<file path="config.mk">
export PLATFORM = asap7
export DESIGN_NAME = filtered_sample_uart_tx
export DESIGN_NICKNAME = d
export VERILOG_FILES = /design/src/rtl/filtered_sample_uart_tx_pkg.sv /design/src/rtl/filtered_sample_uart_tx_fifo.sv /design/src/rtl/filtered_sample_uart_tx.sv
export SDC_FILE = /design/constraint.sdc
export NUM_CORES = 1
export LEC_CHECK = 0
export ABC_AREA = 0
export ABC_CLOCK_PERIOD_IN_PS = 190
export BUFFER_PORTS_ARGS = -buffer_cell BUFx4_ASAP7_75t_R
export CAP_MARGIN = 20
export CELL_PAD_IN_SITES_DETAIL_PLACEMENT = 0
export CELL_PAD_IN_SITES_GLOBAL_PLACEMENT = 1
export CORE_UTILIZATION = 45
export CORNER = BC
export CTS_CLUSTER_DIAMETER = 30
export DETAILED_ROUTE_END_ITERATION = 8
export PLACE_DENSITY_LB_ADDON = 0.1
export SKIP_LAST_GASP = 1
export SYNTH_ARGS = -nofsm -noshare
export SYNTH_HDL_FRONTEND = slang
export SYNTH_SLANG_ARGS = --single-unit
</file>
<file path="constraint.sdc">
# times in ps, capacitances in fF
create_clock -name clk -period 190 [get_ports clk]
set_input_delay 0 -clock clk [delete_from_list [all_inputs] [get_ports clk]]
set_output_delay 0 -clock clk [all_outputs]
set_load 0.5 [all_outputs]
</file>
<file path="src/rtl/filtered_sample_uart_tx_pkg.sv">
// rtl/filtered_sample_uart_tx_pkg.sv - shared states, byte markers and frame constants (TX_PARITY_EN aware)
package filtered_sample_uart_tx_pkg;

    localparam logic [2:0] ST_IDLE   = 3'd0;
    localparam logic [2:0] ST_START  = 3'd1;
    localparam logic [2:0] ST_DATA   = 3'd2;
    localparam logic [2:0] ST_PARITY = 3'd3;
    localparam logic [2:0] ST_STOP   = 3'd4;

    localparam logic BYTE0_MARK = 1'b0;
    localparam logic BYTE1_MARK = 1'b1;

    localparam int LOW_BITS     = 7;
    localparam int MAX_DATA_LEN = 14;

    localparam int FRAME_BITS_8N1 = 10;
    localparam int FRAME_BITS_8E1 = 11;
`ifdef TX_PARITY_EN
    localparam int FRAME_BITS = FRAME_BITS_8E1;
`else
    localparam int FRAME_BITS = FRAME_BITS_8N1;
`endif

    // Samples arrive zero-extended to MAX_DATA_LEN so one helper serves every DATA_LEN.
    function automatic logic [7:0] byte0_of(input logic [MAX_DATA_LEN-1:0] d);
        return {BYTE0_MARK, d[LOW_BITS-1:0]};
    endfunction

    function automatic logic [7:0] byte1_of(input logic [MAX_DATA_LEN-1:0] d);
        return {BYTE1_MARK, d[MAX_DATA_LEN-1:LOW_BITS]};
    endfunction

endpackage

</file>
<file path="src/rtl/filtered_sample_uart_tx_fifo.sv">
// rtl/filtered_sample_uart_tx_fifo.sv - synchronous sample FIFO with full/empty/level
module sample_fifo #(
    parameter int WIDTH = 10,
    parameter int DEPTH = 4
) (
    input  logic                     clk,
    input  logic                     rst_n,
    input  logic                     push_i,
    input  logic [WIDTH-1:0]         wdata_i,
    input  logic                     pop_i,
    output logic [WIDTH-1:0]         rdata_o,
    output logic                     full_o,
    output logic                     empty_o,
    output logic [$clog2(DEPTH):0]   level_o
);
    localparam int AW = $clog2(DEPTH);
    localparam int LW = AW + 1;

    logic [WIDTH-1:0] mem_q [DEPTH];
    logic [AW-1:0]    wr_ptr_q, rd_ptr_q;
    logic [LW-1:0]    level_q, level_d;
    logic             do_push, do_pop;

    assign full_o  = (level_q == LW'(DEPTH));
    assign empty_o = (level_q == '0);
    assign rdata_o = mem_q[rd_ptr_q];
    assign level_o = level_q;

    // A pop on the same edge frees the slot, so a full FIFO still accepts the push.
    assign do_pop  = pop_i && !empty_o;
    assign do_push = push_i && (!full_o || do_pop);

    always_comb begin
        level_d = level_q;
        case ({do_push, do_pop})
            2'b10:   level_d = level_q + LW'(1);
            2'b01:   level_d = level_q - LW'(1);
            default: level_d = level_q;
        endcase
    end

    always_ff @(posedge clk) begin
        if (!rst_n) begin
            wr_ptr_q <= '0;
            rd_ptr_q <= '0;
            level_q  <= '0;
        end else begin
            if (do_push) wr_ptr_q <= wr_ptr_q + AW'(1);
            if (do_pop)  rd_ptr_q <= rd_ptr_q + AW'(1);
            level_q <= level_d;
        end
    end

    always_ff @(posedge clk) begin
        if (do_push) mem_q[wr_ptr_q] <= wdata_i;
    end

endmodule

</file>
<file path="src/rtl/filtered_sample_uart_tx.sv">
// rtl/filtered_sample_uart_tx.sv - FIFO-buffered two-byte UART logger of filtered samples; TX_PARITY_EN adds even parity
module filtered_sample_uart_tx
    import filtered_sample_uart_tx_pkg::*;
#(
    parameter int DATA_LEN     = 10,
    parameter int CLKS_PER_BIT = 16,
    parameter int FIFO_DEPTH   = 4
) (
    input  logic                        clk,
    input  logic                        rst_n,
    input  logic [DATA_LEN-1:0]         data_in,
    input  logic                        strobe_in,
    output logic                        tx,
    output logic                        busy,
    output logic                        overflow,
    output logic [$clog2(FIFO_DEPTH):0] fifo_level
);
    localparam int BW = (CLKS_PER_BIT > 2) ? $clog2(CLKS_PER_BIT) : 1;

    logic [2:0]          state_q, state_d;
    logic [BW-1:0]       baud_q, baud_d;
    logic [2:0]          bit_idx_q, bit_idx_d;
    logic                byte_sel_q, byte_sel_d;
    logic [DATA_LEN-1:0] sample_q, sample_d;
    logic [7:0]          shift_q, shift_d;
    logic                overflow_q, overflow_d;

    logic                fifo_pop, fifo_full, fifo_empty;
    logic [DATA_LEN-1:0] fifo_rdata;
    logic                baud_end;

    sample_fifo #(
        .WIDTH (DATA_LEN),
        .DEPTH (FIFO_DEPTH)
    ) u_fifo (
        .clk     (clk),
        .rst_n   (rst_n),
        .push_i  (strobe_in),
        .wdata_i (data_in),
        .pop_i   (fifo_pop),
        .rdata_o (fifo_rdata),
        .full_o  (fifo_full),
        .empty_o (fifo_empty),
        .level_o (fifo_level)
    );

    assign baud_end = (baud_q == BW'(CLKS_PER_BIT - 1));

`ifdef TX_PARITY_EN
    logic parity_bit;
    assign parity_bit = byte_sel_q ? ^byte1_of(MAX_DATA_LEN'(sample_q))
                                   : ^byte0_of(MAX_DATA_LEN'(sample_q));
`endif

    always_comb begin
        state_d    = state_q;
        baud_d     = (state_q == ST_IDLE || baud_end) ? '0 : baud_q + BW'(1);
        bit_idx_d  = bit_idx_q;
        byte_sel_d = byte_sel_q;
        sample_d   = sample_q;
        shift_d    = shift_q;
        fifo_pop   = 1'b0;
        case (state_q)
            ST_IDLE: begin
                if (!fifo_empty) begin
                    fifo_pop   = 1'b1;
                    sample_d   = fifo_rdata;
                    shift_d    = byte0_of(MAX_DATA_LEN'(fifo_rdata));
                    byte_sel_d = 1'b0;
                    state_d    = ST_START;
                end
            end
            ST_START: begin
                if (baud_end) begin
                    bit_idx_d = '0;
                    state_d   = ST_DATA;
                end
            end
            ST_DATA: begin
                if (baud_end) begin
                    shift_d   = shift_q >> 1;
                    bit_idx_d = bit_idx_q + 3'd1;
                    if (bit_idx_q == 3'd7) begin
`ifdef TX_PARITY_EN
                        state_d = ST_PARITY;
`else
                        state_d = ST_STOP;
`endif
                    end
                end
            end
`ifdef TX_PARITY_EN
            ST_PARITY: begin
                if (baud_end) state_d = ST_STOP;
            end
`endif
            ST_STOP: begin
                if (baud_end) begin
                    if (!byte_sel_q) begin
                        byte_sel_d = 1'b1;
                        shift_d    = byte1_of(MAX_DATA_LEN'(sample_q));
                        state_d    = ST_START;
                    end else if (!fifo_empty) begin
                        // Back-to-back: the next sample starts with no idle bit.
                        fifo_pop   = 1'b1;
                        sample_d   = fifo_rdata;
                        shift_d    = byte0_of(MAX_DATA_LEN'(fifo_rdata));
                        byte_sel_d = 1'b0;
                        state_d    = ST_START;
                    end else begin
                        state_d = ST_IDLE;
                    end
                end
            end
            default: state_d = ST_IDLE;
        endcase
    end

    assign overflow_d = overflow_q | (strobe_in && fifo_full && !fifo_pop);

    always_ff @(posedge clk) begin
        if (!rst_n) begin
            state_q    <= ST_IDLE;
            baud_q     <= '0;
            bit_idx_q  <= '0;
            byte_sel_q <= 1'b0;
            sample_q   <= '0;
            shift_q    <= '0;
            overflow_q <= 1'b0;
        end else begin
            state_q    <= state_d;
            baud_q     <= baud_d;
            bit_idx_q  <= bit_idx_d;
            byte_sel_q <= byte_sel_d;
            sample_q   <= sample_d;
            shift_q    <= shift_d;
            overflow_q <= overflow_d;
        end
    end

    always_comb begin
        tx = 1'b1;
        case (state_q)
            ST_START: tx = 1'b0;
            ST_DATA:  tx = shift_q[0];
`ifdef TX_PARITY_EN
            ST_PARITY: tx = parity_bit;
`endif
            default:  tx = 1'b1;
        endcase
    end

    assign busy     = (state_q != ST_IDLE) || (fifo_level != '0);
    assign overflow = overflow_q;

endmodule
</file>
==> results.env, run 1 <==
SYNTH_TOP_AREA_FRAC=0.382
SYNTH_XOR_AREA_FRAC=0.00876
MAXSLEWHEADROOM=0.833
DIEHEIGHT_UM=13.0
P_LEAK_nW=44.2
MIN-DELAY-START='rst_n'
HPWL_UM=742
SYNTH_WARNINGS=1
SYNTH_COMB_AREA_LEADER='compound AO/OA/AOI/OAI gates'
SETUP_VIOL_COUNT_FINAL=0
TIMING_WORST_SLEW_PIN_VALUE_PS=53.4
CRIT_PATH_MAX_FANOUT=6
ANTENNADIODECOUNT=0
DIE_W_UM=13.0
CELLPOWERDENSITY_nW_PER_UM2=43600
END_OF_FLOW_CORE_UTILIZATION=0.555
REG2REG_DEPTH=6
SYNTH_CELL_TYPE_COUNT=31
DESIGN.CORE.AREA_SQ_UM=119
RUN_STATUS='completed'
TIMING.MAX_CAP.VIOLATIONS=0
REQUIRED_PS=229
OVERFLOW=0
CLOCK_TREE.ROOT_CELL='BUFx4_ASAP7_75t_R'
CTS_TREE='done'
SYN2LAYOUT_AREA_GROWTH_PCT=20.2
FINAL.SETUP_SKEW_PS=2.91
POSTROUTEANTENNANETS=0
YOSYSTOPAREACELL='DFFHQNx1_ASAP7_75t_R'
DP.CELLS=523
TRACK_USAGE=0.0844
DETAILED_ROUTE_VIAS_PER_INSTANCE=6.95
SYNTHESIS.AREA_PER_INSTANCE_SQ_UM=0.133
TIMING_MAX_TRANSITION_VIOLATIONS_FINAL=0
CTSLONGESTPATHBUFFERS=2
LAYOUT_MIN_CYCLE_TIME_PS=187
IRDROPWORSTVDD_mV=21.2
TIMING.CRITICAL_PATH.FROM='baud_q[1]'
ACHIEVABLE-FREQUENCY_MHz=5340
CTS-HTREE-LEVELS=3
YOSYS_MOST_USED_DFF='DFFHQNx1_ASAP7_75t_R'
CLOCK_BUFFERS_CREATED_BY_TRITONCTS=9
UNREPAIRED_SETUP_ENDPOINTS_AFTER_GLOBAL_ROUTING='true'
CLK_TRANSITION_REPORTED_PATHS_PS=17
WORST_SETUP_PATH_START_KIND='register'
SYNTHESIZED_AREA_FRACTION_OCCUPIED_BY_AND_OR_NAND_NOR_CELLS=0.247
SYN_NETS=427
ROUTED-VIA-COUNT=4092
NUMBER_OF_STANDARD_CELLS_AFTER_SYNTHESIS=414
POST_SYNTH_FA_HA_MAJ_AREA_FRACTION=0
CTS.SINK_COUNT=72
SYN-CELL-AREA_SQ_UM=54.9
SYNTH.AREA.TOP_CELLS='DFFHQNx1_ASAP7_75t_R, NAND2x1_ASAP7_75t_R, OAI22x1_ASAP7_75t_R'
ROUTE.DETAILED.WL_PER_INST_UM=1.91
INSERTION_DELAY_PS=47
DRIVE_GT1_FRAC=0.426
REG2REG_SETUP_SLACK_PS=3
REGTOREGSTARTPOINT='baud_q[1]'
DRT_PRE_ANTENNA_ITERS=2
CLASSIFICATION_OF_THE_WORST_SETUP_PATH='reg2reg'
SYNTH-COMPOUND-AREA-SHARE=0.258
LEADING_CELL_TYPES_IN_THE_LAYOUT_FILL_AND_TAPS_EXCLUDED='DFFHQNx1_ASAP7_75t_R, NAND2x1_ASAP7_75t_R, INVx1_ASAP7_75t_R, BUFx3_ASAP7_75t_R, BUFx2_ASAP7_75t_R'
NUMBER_OF_GLOBAL_ROUTE_VIAS_BEFORE_REPAIR=3733
IO_PINS=19
GRT_FIRST_PASS_WIRELENGTH_UM=1780
YOSYSSEQAREASHARE=0.382
POSTROUTEWIRELENGTH_UM=1130
DETAIL_ROUTE.DRC_VIOLATIONS=0
DRT-INITIAL-DRC-COUNT=76
TIMING.FINAL.CRIT_SHARE=0.985
TIMING.CRITICAL_PATH.TO_TYPE='register'
HOLD_PATH_CLASS='in2reg'
GRT_START_MAX_NET_PINS=23
DIE_OUTLINE_AREA_SQ_UM=170
FLOORPLAN.INITIALDENSITY=0.462
ARRIVAL_PS=227
MOST_FREQUENT_STANDARD_CELL_IN_THE_LAYOUT_EXCLUDING_FILL_AND_TAP_CELLS='DFFHQNx1_ASAP7_75t_R'
NUM_ROWS=40
ASYNC_SET_OR_RESET_FLOP_FRACTION_IN_THE_SYNTHESIZED_NETLIST=0
YS_SEQ_ELEMENTS=72
FINAL_HOLD_VIOL_COUNT=0
FINISH.CELL_COUNT_WITHOUT_FILLERS=589
GLOBALPLACE.CONGESTION=0.540
PORT_BUFFERS=18
FIN_NETS=517
## cell type report
type	count	area [sq um]
flip-flops and latches	72	21.0
repair buffers	107	9.51
well taps	80	2.33
clock buffers	14	1.97
multi-input cells	266	28.9
fillers	676	52.9
inverters	48	2.16
clock inverters	2	0.175
## power by group
group | switching, mW | internal [mW]
clock network | 0.214 | 0.274
registers | 0.141 | 0.947
logic | 0.602 | 0.700
## how the worst min path moves through the flow
stage | cells after the start | endpoint | slack, ps
2_1_floorplan | 2 | u_fifo.mem_q[0][0] | 5
3_3_place_gp | 3 | u_fifo.mem_q[1][9] | 26
3_5_place_dp | 3 | u_fifo.mem_q[0][2] | 26
4_1_cts | 4 | bit_idx_q[0] | 8
5_1_grt | 4 | bit_idx_q[0] | 8
6_report | 4 | bit_idx_q[0] | 10
## metrics by stage
stage	total power [mW]	TNS [ps]	instance area [sq um]	hold WS [ps]	setup WS, ps
floorplan	2.17	-561	55.3	4.51	-14.2
global placement	2.37	-24.1	59.7	26.3	-4.37
detailed placement	2.38	-47.3	59.7	26.3	-5.38
CTS	2.87	-2.62	65.3	7.70	-2.62
global route	2.98	-9.02	66.0	7.64	-1.37
finish	2.88	0	66.0	10.2	2.86
## routing by layer
metal | GRT usage | up-vias | routed length [um] | share of wire
M7 | 0 | - | 0 | 0
M1 | - | 1635 | - | -
M3 | 0.158 | 150 | 537 | 0.48
M2 | 0.208 | 2279 | 499 | 0.44
M6 | 0 | 0 | 0 | 0
M5 | 0.0298 | 0 | 29 | 0.026
M4 | 0.0179 | 28 | 60 | 0.053
## synthesized netlist by cell type, types with 2 or more instances
cell	number
AND2x2_ASAP7_75t_R	26
AND3x1_ASAP7_75t_R	10
AND3x4_ASAP7_75t_R	3
AND4x1_ASAP7_75t_R	8
AO21x1_ASAP7_75t_R	19
AO221x1_ASAP7_75t_R	3
AO32x1_ASAP7_75t_R	14
AOI21x1_ASAP7_75t_R	5
BUFx12f_ASAP7_75t_R	6
BUFx2_ASAP7_75t_R	19
BUFx6f_ASAP7_75t_R	4
DFFHQNx1_ASAP7_75t_R	72
INVx1_ASAP7_75t_R	48
NAND2x1_ASAP7_75t_R	58
NOR2x1_ASAP7_75t_R	3
OA211x2_ASAP7_75t_R	33
OA21x2_ASAP7_75t_R	8
OAI21x1_ASAP7_75t_R	5
OAI22x1_ASAP7_75t_R	30
OR2x2_ASAP7_75t_R	4
OR3x1_ASAP7_75t_R	17
OR4x1_ASAP7_75t_R	9
XOR2x2_ASAP7_75t_R	2
## logic make-up after synthesis
| family | count (synthesis) |
|---|---|
| compound gates | 118 |
| xor+xnor | 3 |
| buf+inv | 78 |
| flops | 72 |
| simple gates | 143 |
## registers in the layout (all words and copies together), names as in the netlist, named ones only
signal and cells:
u_fifo.mem_q 40, sample_q 3, bit_idx_q 3, u_fifo.rd_ptr_q 2
shift_q 8, u_fifo.wr_ptr_q 2, byte_sel_q 1, u_fifo.level_o 3
baud_q 4, overflow 1, state_q 3
## worst max-delay path, stage by stage, from the launching register on
cell and delay, ps:
DFFHQNx1_ASAP7_75t_R 39, OR4x1_ASAP7_75t_R 32, BUFx3_ASAP7_75t_R 18, AO21x2_ASAP7_75t_R 24, OR3x1_ASAP7_75t_R 25, XOR2x2_ASAP7_75t_R 26, AND2x4_ASAP7_75t_R 14
## what timing repair did
action / in CTS / in global routing
pin swaps: 2 / 3
endpoints found under the hold margin: 60 / 0
gates cloned: 0 / 2
endpoints found under the setup margin: 34 / 34
hold buffers: 38 / 0
setup buffers: 8 / 4
resized for setup: 4 / 6
Note: power is estimated with default switching activity, not from simulation.
==> run 2, diff against run 1 <==
--- a/config.mk
+++ b/config.mk
@@ -16,6 +16,7 @@
 export CTS_CLUSTER_DIAMETER = 30
 export DETAILED_ROUTE_END_ITERATION = 8
 export PLACE_DENSITY_LB_ADDON = 0.1
+export SETUP_SLACK_MARGIN = 15.0
 export SKIP_LAST_GASP = 1
 export SYNTH_ARGS = -nofsm -noshare
 export SYNTH_HDL_FRONTEND = slang
==> constraint.sdc (replaced) <==
# times in ps, capacitances in fF
create_clock -name clk -period 190 [get_ports clk]
set_input_delay 19 -clock clk [delete_from_list [all_inputs] [get_ports clk]]
set_output_delay 19 -clock clk [all_outputs]
set_load 0.5 [all_outputs]
==> run 2 against run 1 <==
The flow now finishes with violations (setup timing). Sequential cell count did not move. Clock-buffer cell count stayed put. Total power down 2.0%. Largest power group unchanged. Highest routed layer unchanged.
==> results.env, run 2 (synthesis results as in run 1) <==
RUN_STATUS='complete, but fails checks'
FAILING_CHECKS='setup timing'
FINAL_CELL_AREA_SQ_UM=65.0
DIE_W_UM=13.0
PLACE_AREA_SQ_UM=59.0
CTSLONGESTPATHBUFFERS=2
REG2REG_DEPTH=8
REG_TOP3='u_fifo.mem_q: 40 flops, shift_q: 8 flops, baud_q: 4 flops'
WORST_SETUP_PATH_START_KIND='register'
HOLD_PATH_CLASS='in2reg'
CLASSIFICATION_OF_THE_WORST_SETUP_PATH='reg2reg'
IRDROPWORSTVDD_mV=18.6
TIMING_MAX_TRANSITION_VIOLATIONS_FINAL=0
ARRIVAL_PS=233
TNS_PS=-44.8
DRIVE_GT1_FRAC=0.404
TIMING.MAX_CAP.VIOLATIONS=0
INSERTION_DELAY_PS=47
INTERNAL-POWER_mW=1.86
FILLERINSTANCES=642
NUMBER_OF_GLOBAL_ROUTE_VIAS_BEFORE_REPAIR=3646
OVERFLOW=0
DELAY_OF_THE_SLOWEST_CELL_ON_THE_WORST_PATH_PS=51
DRT_PRE_ANTENNA_ITERS=4
LARGEST_REGISTER_FFS=40
FINAL_HOLD_VIOL_COUNT=0
TOP_REGISTER_BY_NUMBER_OF_FLIP_FLOPS='u_fifo.mem_q'
FLOORPLAN.INITIALDENSITY=0.462
GRT_USE_M3=0.177
FINAL.SETUP_SKEW_PS=2.81
CRITICAL_PATH_CELL_BY_CELL='BUFx6f > NAND2x2 > AOI21x1 > AO21x2 > BUFx6f > NAND2x2 > BUFx6f > AO21x1'
GLOBAL_ROUTE.USAGE.M2=0.187
POWER_SWITCHING_mW=0.961
POWER.SHARE.SEQUENTIAL=0.391
DETAIL_ROUTE.DRC_VIOLATIONS=0
WORST_HOLD_SLACK_PS=5.67
SETUP_VIOL_COUNT_FINAL=30
GRT_USE_M4=0.0169
GLOBALPLACE.CONGESTION=0.537
LAYOUT_MIN_CYCLE_TIME_PS=194
NUM_ROWS=40
WORST-PATH-STAGES=8
DESIGN.CORE.AREA_SQ_UM=119
GLOBALROUTE.BUSIESTLAYER='M2'
POST-ROUTE-WORST-SETUP-SLACK_PS=-4.04
CRIT_PATH_MAX_FANOUT=7
END_OF_FLOW_CORE_UTILIZATION=0.547
MAXSLEWHEADROOM=0.808
DRT-INITIAL-DRC-COUNT=93
CRITICAL_PATH.MOST_COMMON_CELL='BUFx6f_ASAP7_75t_R'
UNREPAIRED_SETUP_ENDPOINTS_AFTER_GLOBAL_ROUTING='true'
HPWL_UM=717
PORT_BUFFERS=18
TIMING.CRITICAL_PATH.MAX_DELAY_FAMILY='buffers and inverters'
MOST_FREQUENT_STANDARD_CELL_IN_THE_LAYOUT_EXCLUDING_FILL_AND_TAP_CELLS='DFFHQNx1_ASAP7_75t_R'
TIMING_WORST_SLEW_PIN_VALUE_PS=61.4
CTS-HTREE-LEVELS=3
P_LEAK_nW=44.4
WORST-PATH-BUF-INV=3
TIMING.CRITICAL_PATH.TO_TYPE='register'
TIMING.FINAL.CRIT_SHARE=1.02
CTS_TREE='done'
LEADING_CELL_TYPES_IN_THE_LAYOUT_FILL_AND_TAPS_EXCLUDED='DFFHQNx1_ASAP7_75t_R, NAND2x1_ASAP7_75t_R, INVx1_ASAP7_75t_R, BUFx3_ASAP7_75t_R, OA211x2_ASAP7_75t_R'
POSTROUTEANTENNANETS=0
ANTENNADIODECOUNT=0
CLOCK_BUFFERS_CREATED_BY_TRITONCTS=9
POSTROUTEWIRELENGTH_UM=1150
DETAILED_ROUTE_VIAS_PER_INSTANCE=7.11
REQUIRED_PS=229
CLOCK_TREE.ROOT_CELL='BUFx4_ASAP7_75t_R'
P_CLK_FRAC=0.132
DIE_OUTLINE_AREA_SQ_UM=170
DIEHEIGHT_UM=13.0
GRT_START_MAX_NET_PINS=30
CTS.SINK_COUNT=72
COMB_POWER_SHARE=0.477
ACHIEVABLE-FREQUENCY_MHz=5150
CLK_TRANSITION_REPORTED_PATHS_PS=17
SYN2LAYOUT_AREA_GROWTH_PCT=18.4
FIN_NETS=495
ROUTE.DETAILED.WL_PER_INST_UM=2.04
ROUTED-VIA-COUNT=4019
GRT_FIRST_PASS_WIRELENGTH_UM=1790
SWITCHING_FRACTION=0.341
CELLPOWERDENSITY_nW_PER_UM2=43300
TRACK_USAGE=0.0844
CP_SLOWEST_CELL='DFFHQNx2_ASAP7_75t_R'
IO_PINS=19
TIMING.HOLD.WORST_PATH_DEPTH=2
-- run 2: cell count changes in the layout (fill, tap and decap cells not counted), moves of 2 or more --
cell	change
BUFx2_ASAP7_75t_R	-25
BUFx6f_ASAP7_75t_R	+11
BUFx3_ASAP7_75t_R	-7
BUFx12_ASAP7_75t_R	-3
AND2x4_ASAP7_75t_R	+2
BUFx4_ASAP7_75t_R	-2
DFFHQNx1_ASAP7_75t_R	-2
DFFHQNx2_ASAP7_75t_R	+2
INVx2_ASAP7_75t_R	-2
-- run 2: cell type report --
class	instances	area [sq um]	area share
timing repair buffer	82	8.37	0.129
multi-input combinational	269	29.7	0.456
tap	80	2.33	0.0359
clock buffer	14	1.49	0.0229
sequential	72	21.0	0.323
inverter	48	2.16	0.0332
-- run 2: worst paths after layout --
| check | slack [ps] | to | start |
|---|---|---|---|
| hold reg to reg | 35 | u_fifo.mem_q[2][9] | u_fifo.mem_q[2][9] |
| setup / recovery | -4 | u_fifo.wr_ptr_q[0] | state_q[0] |
| hold / removal | 6 | state_q[1] | rst_n |
| setup reg to reg | -4 | u_fifo.wr_ptr_q[0] | state_q[0] |
-- run 2: through the flow --
step | cells | setup slack, ps | total power [mW]
3_5_place_dp | 513 | 3.60 | 2.36
6_report | 565 | -4.04 | 2.82
5_1_grt | 565 | -7.68 | 2.91
2_1_floorplan | 414 | -14.2 | 2.18
3_3_place_gp | 513 | 4.33 | 2.35
4_1_cts | 554 | -3.50 | 2.79
-- run 2: power by group through the flow --
stage / combinational, mW / sequential, mW / clock (mW)
2_1_floorplan: 1.07 / 1.11 / 0
3_3_place_gp: 1.23 / 1.12 / 0
3_5_place_dp: 1.23 / 1.12 / 0
4_1_cts: 1.31 / 1.10 / 0.376
5_1_grt: 1.40 / 1.11 / 0.395
6_report: 1.34 / 1.10 / 0.372
-- run 2: routing by layer --
metal	vias up	routed length, um
M4	29	70
M5	0	32
M7	-	0
M1	1593	-
M2	2248	457
M6	0	0
M3	149	593
-- run 2: timing repair --
action,CTS,global route
endpoints found under the hold margin,30,0
hold buffers,10,0
resized for setup,21,14
endpoints found under the setup margin,54,60
setup buffers,9,8
cloned,8,3
pin swaps,24,12
==> run 3, diff against run 2 <==
==> constraint.sdc (replaced) <==
# times in ps, capacitances in fF
create_clock -name clk -period 190 [get_ports clk]
set_input_delay 38 -clock clk [delete_from_list [all_inputs] [get_ports clk]]
set_output_delay 38 -clock clk [all_outputs]
set_load 0.5 [all_outputs]
==> run 3 against run 2 <==
The flow still finishes with violations (setup timing). First-iteration DRC count down 31%. Utilization increased by 0.82 points. Highest routed layer unchanged. Setup slack got worse by 16 ps. Sequential share of layout area decreased by 0.48 points. Worst hold slack better by 7.6 ps. Non-clock buffer count fell by 6. Total power is 8.5% higher. Cell area increased by 1.5%. Clock power rose by 35%. Global-route usage grew 0.25 points. Clock-buffer cell count increased by 1. Via count shrank 2.1%.
==> results.env, run 3 (synthesis results as in run 1) <==
M3_WIRELENGTH_UM=584
COMB_POWER_SHARE=0.476
CTS.SINK_COUNT=72
INTERNAL-POWER_mW=2.06
CELLPOWERDENSITY_nW_PER_UM2=46300
SYN2LAYOUT_AREA_GROWTH_PCT=20.2
UNREPAIRED_SETUP_ENDPOINTS_AFTER_GLOBAL_ROUTING='true'
POWER.SHARE.SEQUENTIAL=0.360
ANTENNADIODECOUNT=0
HPWL_UM=720
CTS-HTREE-LEVELS=3
NUM_ROWS=40
TIMING.FINAL.CRIT_SHARE=1.10
FINAL_HOLD_VIOL_COUNT=0
IRDROPWORSTVDD_mV=19.1
INSERTION_DELAY_PS=47
PLACE_AREA_SQ_UM=59.1
TIMING.CRITICAL_PATH.TO_TYPE='primary output'
LEADING_CELL_TYPES_IN_THE_LAYOUT_FILL_AND_TAPS_EXCLUDED='DFFHQNx1_ASAP7_75t_R, NAND2x1_ASAP7_75t_R, INVx1_ASAP7_75t_R, BUFx3_ASAP7_75t_R, OA211x2_ASAP7_75t_R'
P_LEAK_nW=46.0
LAYOUT_MIN_CYCLE_TIME_PS=210
POST-ROUTE-WORST-SETUP-SLACK_PS=-19.5
RUN_STATUS='complete, but fails checks'
CLASSIFICATION_OF_THE_WORST_SETUP_PATH='reg2out'
TRACK_USAGE=0.0870
ACHIEVABLE-FREQUENCY_MHz=4770
DRT-INITIAL-DRC-COUNT=64
DETAILED_ROUTE_VIAS_PER_INSTANCE=7.02
HOLD_PATH_CLASS='in2reg'
ARRIVAL_PS=172
FINAL_CELL_AREA_SQ_UM=66.0
P_CLK_FRAC=0.165
REQUIRED_PS=152
CLOCK_BUFFERS_CREATED_BY_TRITONCTS=9
NUMBER_OF_GLOBAL_ROUTE_VIAS_BEFORE_REPAIR=3697
CTS_HOLD_BUF=0
REG_TOP3='u_fifo.mem_q: 40 flops, shift_q: 8 flops, baud_q: 4 flops'
SWITCHING_FRACTION=0.326
CTS_TREE='done'
DRT_PRE_ANTENNA_ITERS=3
MAXSLEWHEADROOM=0.804
FAILING_CHECKS='setup timing'
FIN_NETS=489
ROUTE.DETAILED.WL_PER_INST_UM=2.04
CRIT_PATH_MAX_FANOUT=3
ROUTED-VIA-COUNT=3933
OVERFLOW=0
POSTROUTEWIRELENGTH_UM=1140
MOST_FREQUENT_STANDARD_CELL_IN_THE_LAYOUT_EXCLUDING_FILL_AND_TAP_CELLS='DFFHQNx1_ASAP7_75t_R'
GRT_FIRST_PASS_WIRELENGTH_UM=1830
TNS_PS=-308
GRT_START_MAX_NET_PINS=28
DRIVE_GT1_FRAC=0.406
DESIGN.CORE.AREA_SQ_UM=119
TOP_REGISTER_BY_NUMBER_OF_FLIP_FLOPS='u_fifo.mem_q'
FINAL.SETUP_SKEW_PS=2.57
M4WIRELENGTH_UM=66
WORST_SETUP_PATH_START_KIND='register'
TIMING.MAX_CAP.VIOLATIONS=0
POSTROUTEANTENNANETS=0
FLOORPLAN.INITIALDENSITY=0.462
GLOBALPLACE.CONGESTION=0.518
CLK_TRANSITION_REPORTED_PATHS_PS=17
IO_PINS=19
CTSLONGESTPATHBUFFERS=2
TIMING_MAX_TRANSITION_VIOLATIONS_FINAL=0
CLOCK_TREE.ROOT_CELL='BUFx4_ASAP7_75t_R'
PORT_BUFFERS=18
DP_WORST_SETUP_SLACK_PS=2.37
TIMING_WORST_SLEW_PIN_VALUE_PS=62.6
DIE_OUTLINE_AREA_SQ_UM=170
DIEHEIGHT_UM=13.0
END_OF_FLOW_CORE_UTILIZATION=0.555
DETAIL_ROUTE.DRC_VIOLATIONS=0
M2WIRELENGTH_UM=462
POWER_SWITCHING_mW=0.998
SETUP_VIOL_COUNT_FINAL=44
DIE_W_UM=13.0
LARGEST_REGISTER_FFS=40
run 3: layout make-up:
| type | count | area (sq um) |
|---|---|---|
| Sequential cell | 72 | 21.0 |
| Inverter | 48 | 2.23 |
| Timing Repair Buffer | 76 | 8.46 |
| Clock buffer | 15 | 2.20 |
| Multi-Input combinational cell | 269 | 29.8 |
| Tap cell | 80 | 2.33 |
| Fill cell | 648 | 53.0 |
run 3: repair_timing:
item,CTS,global route
endpoints found under the setup margin,57,72
setup buffers,21,3
gates cloned,8,0
resized for setup,41,9
pin swaps,36,23
run 3: through the flow:
stage	total power, mW	hold WS, ps	std cells
after floorplan	2.18	33.8	414
after global placement	2.34	34.9	513
final	3.06	13.2	560
after global routing	3.16	9.60	560
after detailed placement	2.35	35.1	513
after CTS	3.05	11.5	557
run 3: routing by layer:
| metal | track usage | part of all wire | vias up |
|---|---|---|---|
| M4 | 0.0181 | 0.058 | 24 |
| M1 | - | - | 1583 |
| M2 | 0.195 | 0.40 | 2194 |
| M6 | 0 | 0 | 0 |
| M5 | 0.0300 | 0.025 | 0 |
| M7 | 0 | 0 | - |
| M3 | 0.180 | 0.51 | 132 |
run 3: path summary, 6_finish.rpt:
| kind | startpoint | end | slack (ps) | cells past startpoint |
|---|---|---|---|---|
| max | state_q[0] | tx | -20 | 5 |
| min | data_in[5] | u_fifo.mem_q[1][5] | 13 | 3 |
| max reg2reg | u_fifo.level_o[2] | u_fifo.mem_q[2][5] | -10 | 8 |
| min reg2reg | u_fifo.mem_q[1][1] | u_fifo.mem_q[1][1] | 35 | 1 |
run 3: power by group through the flow:
stage	registers [mW]	logic [mW]	clock network, mW
global placement	1.12	1.22	0
detailed placement	1.12	1.23	0
floorplan	1.11	1.07	0
global route	1.11	1.52	0.531
finish	1.10	1.45	0.504
CTS	1.10	1.43	0.511
run 3: worst max-delay path, cell delays in order, from the launching register on:
cell,delay (ps)
DFFHQNx1_ASAP7_75t_R,40
BUFx3_ASAP7_75t_R,18
AND3x4_ASAP7_75t_R,19
AND2x4_ASAP7_75t_R,13
OR3x1_ASAP7_75t_R,21
BUFx4f_ASAP7_75t_R,13
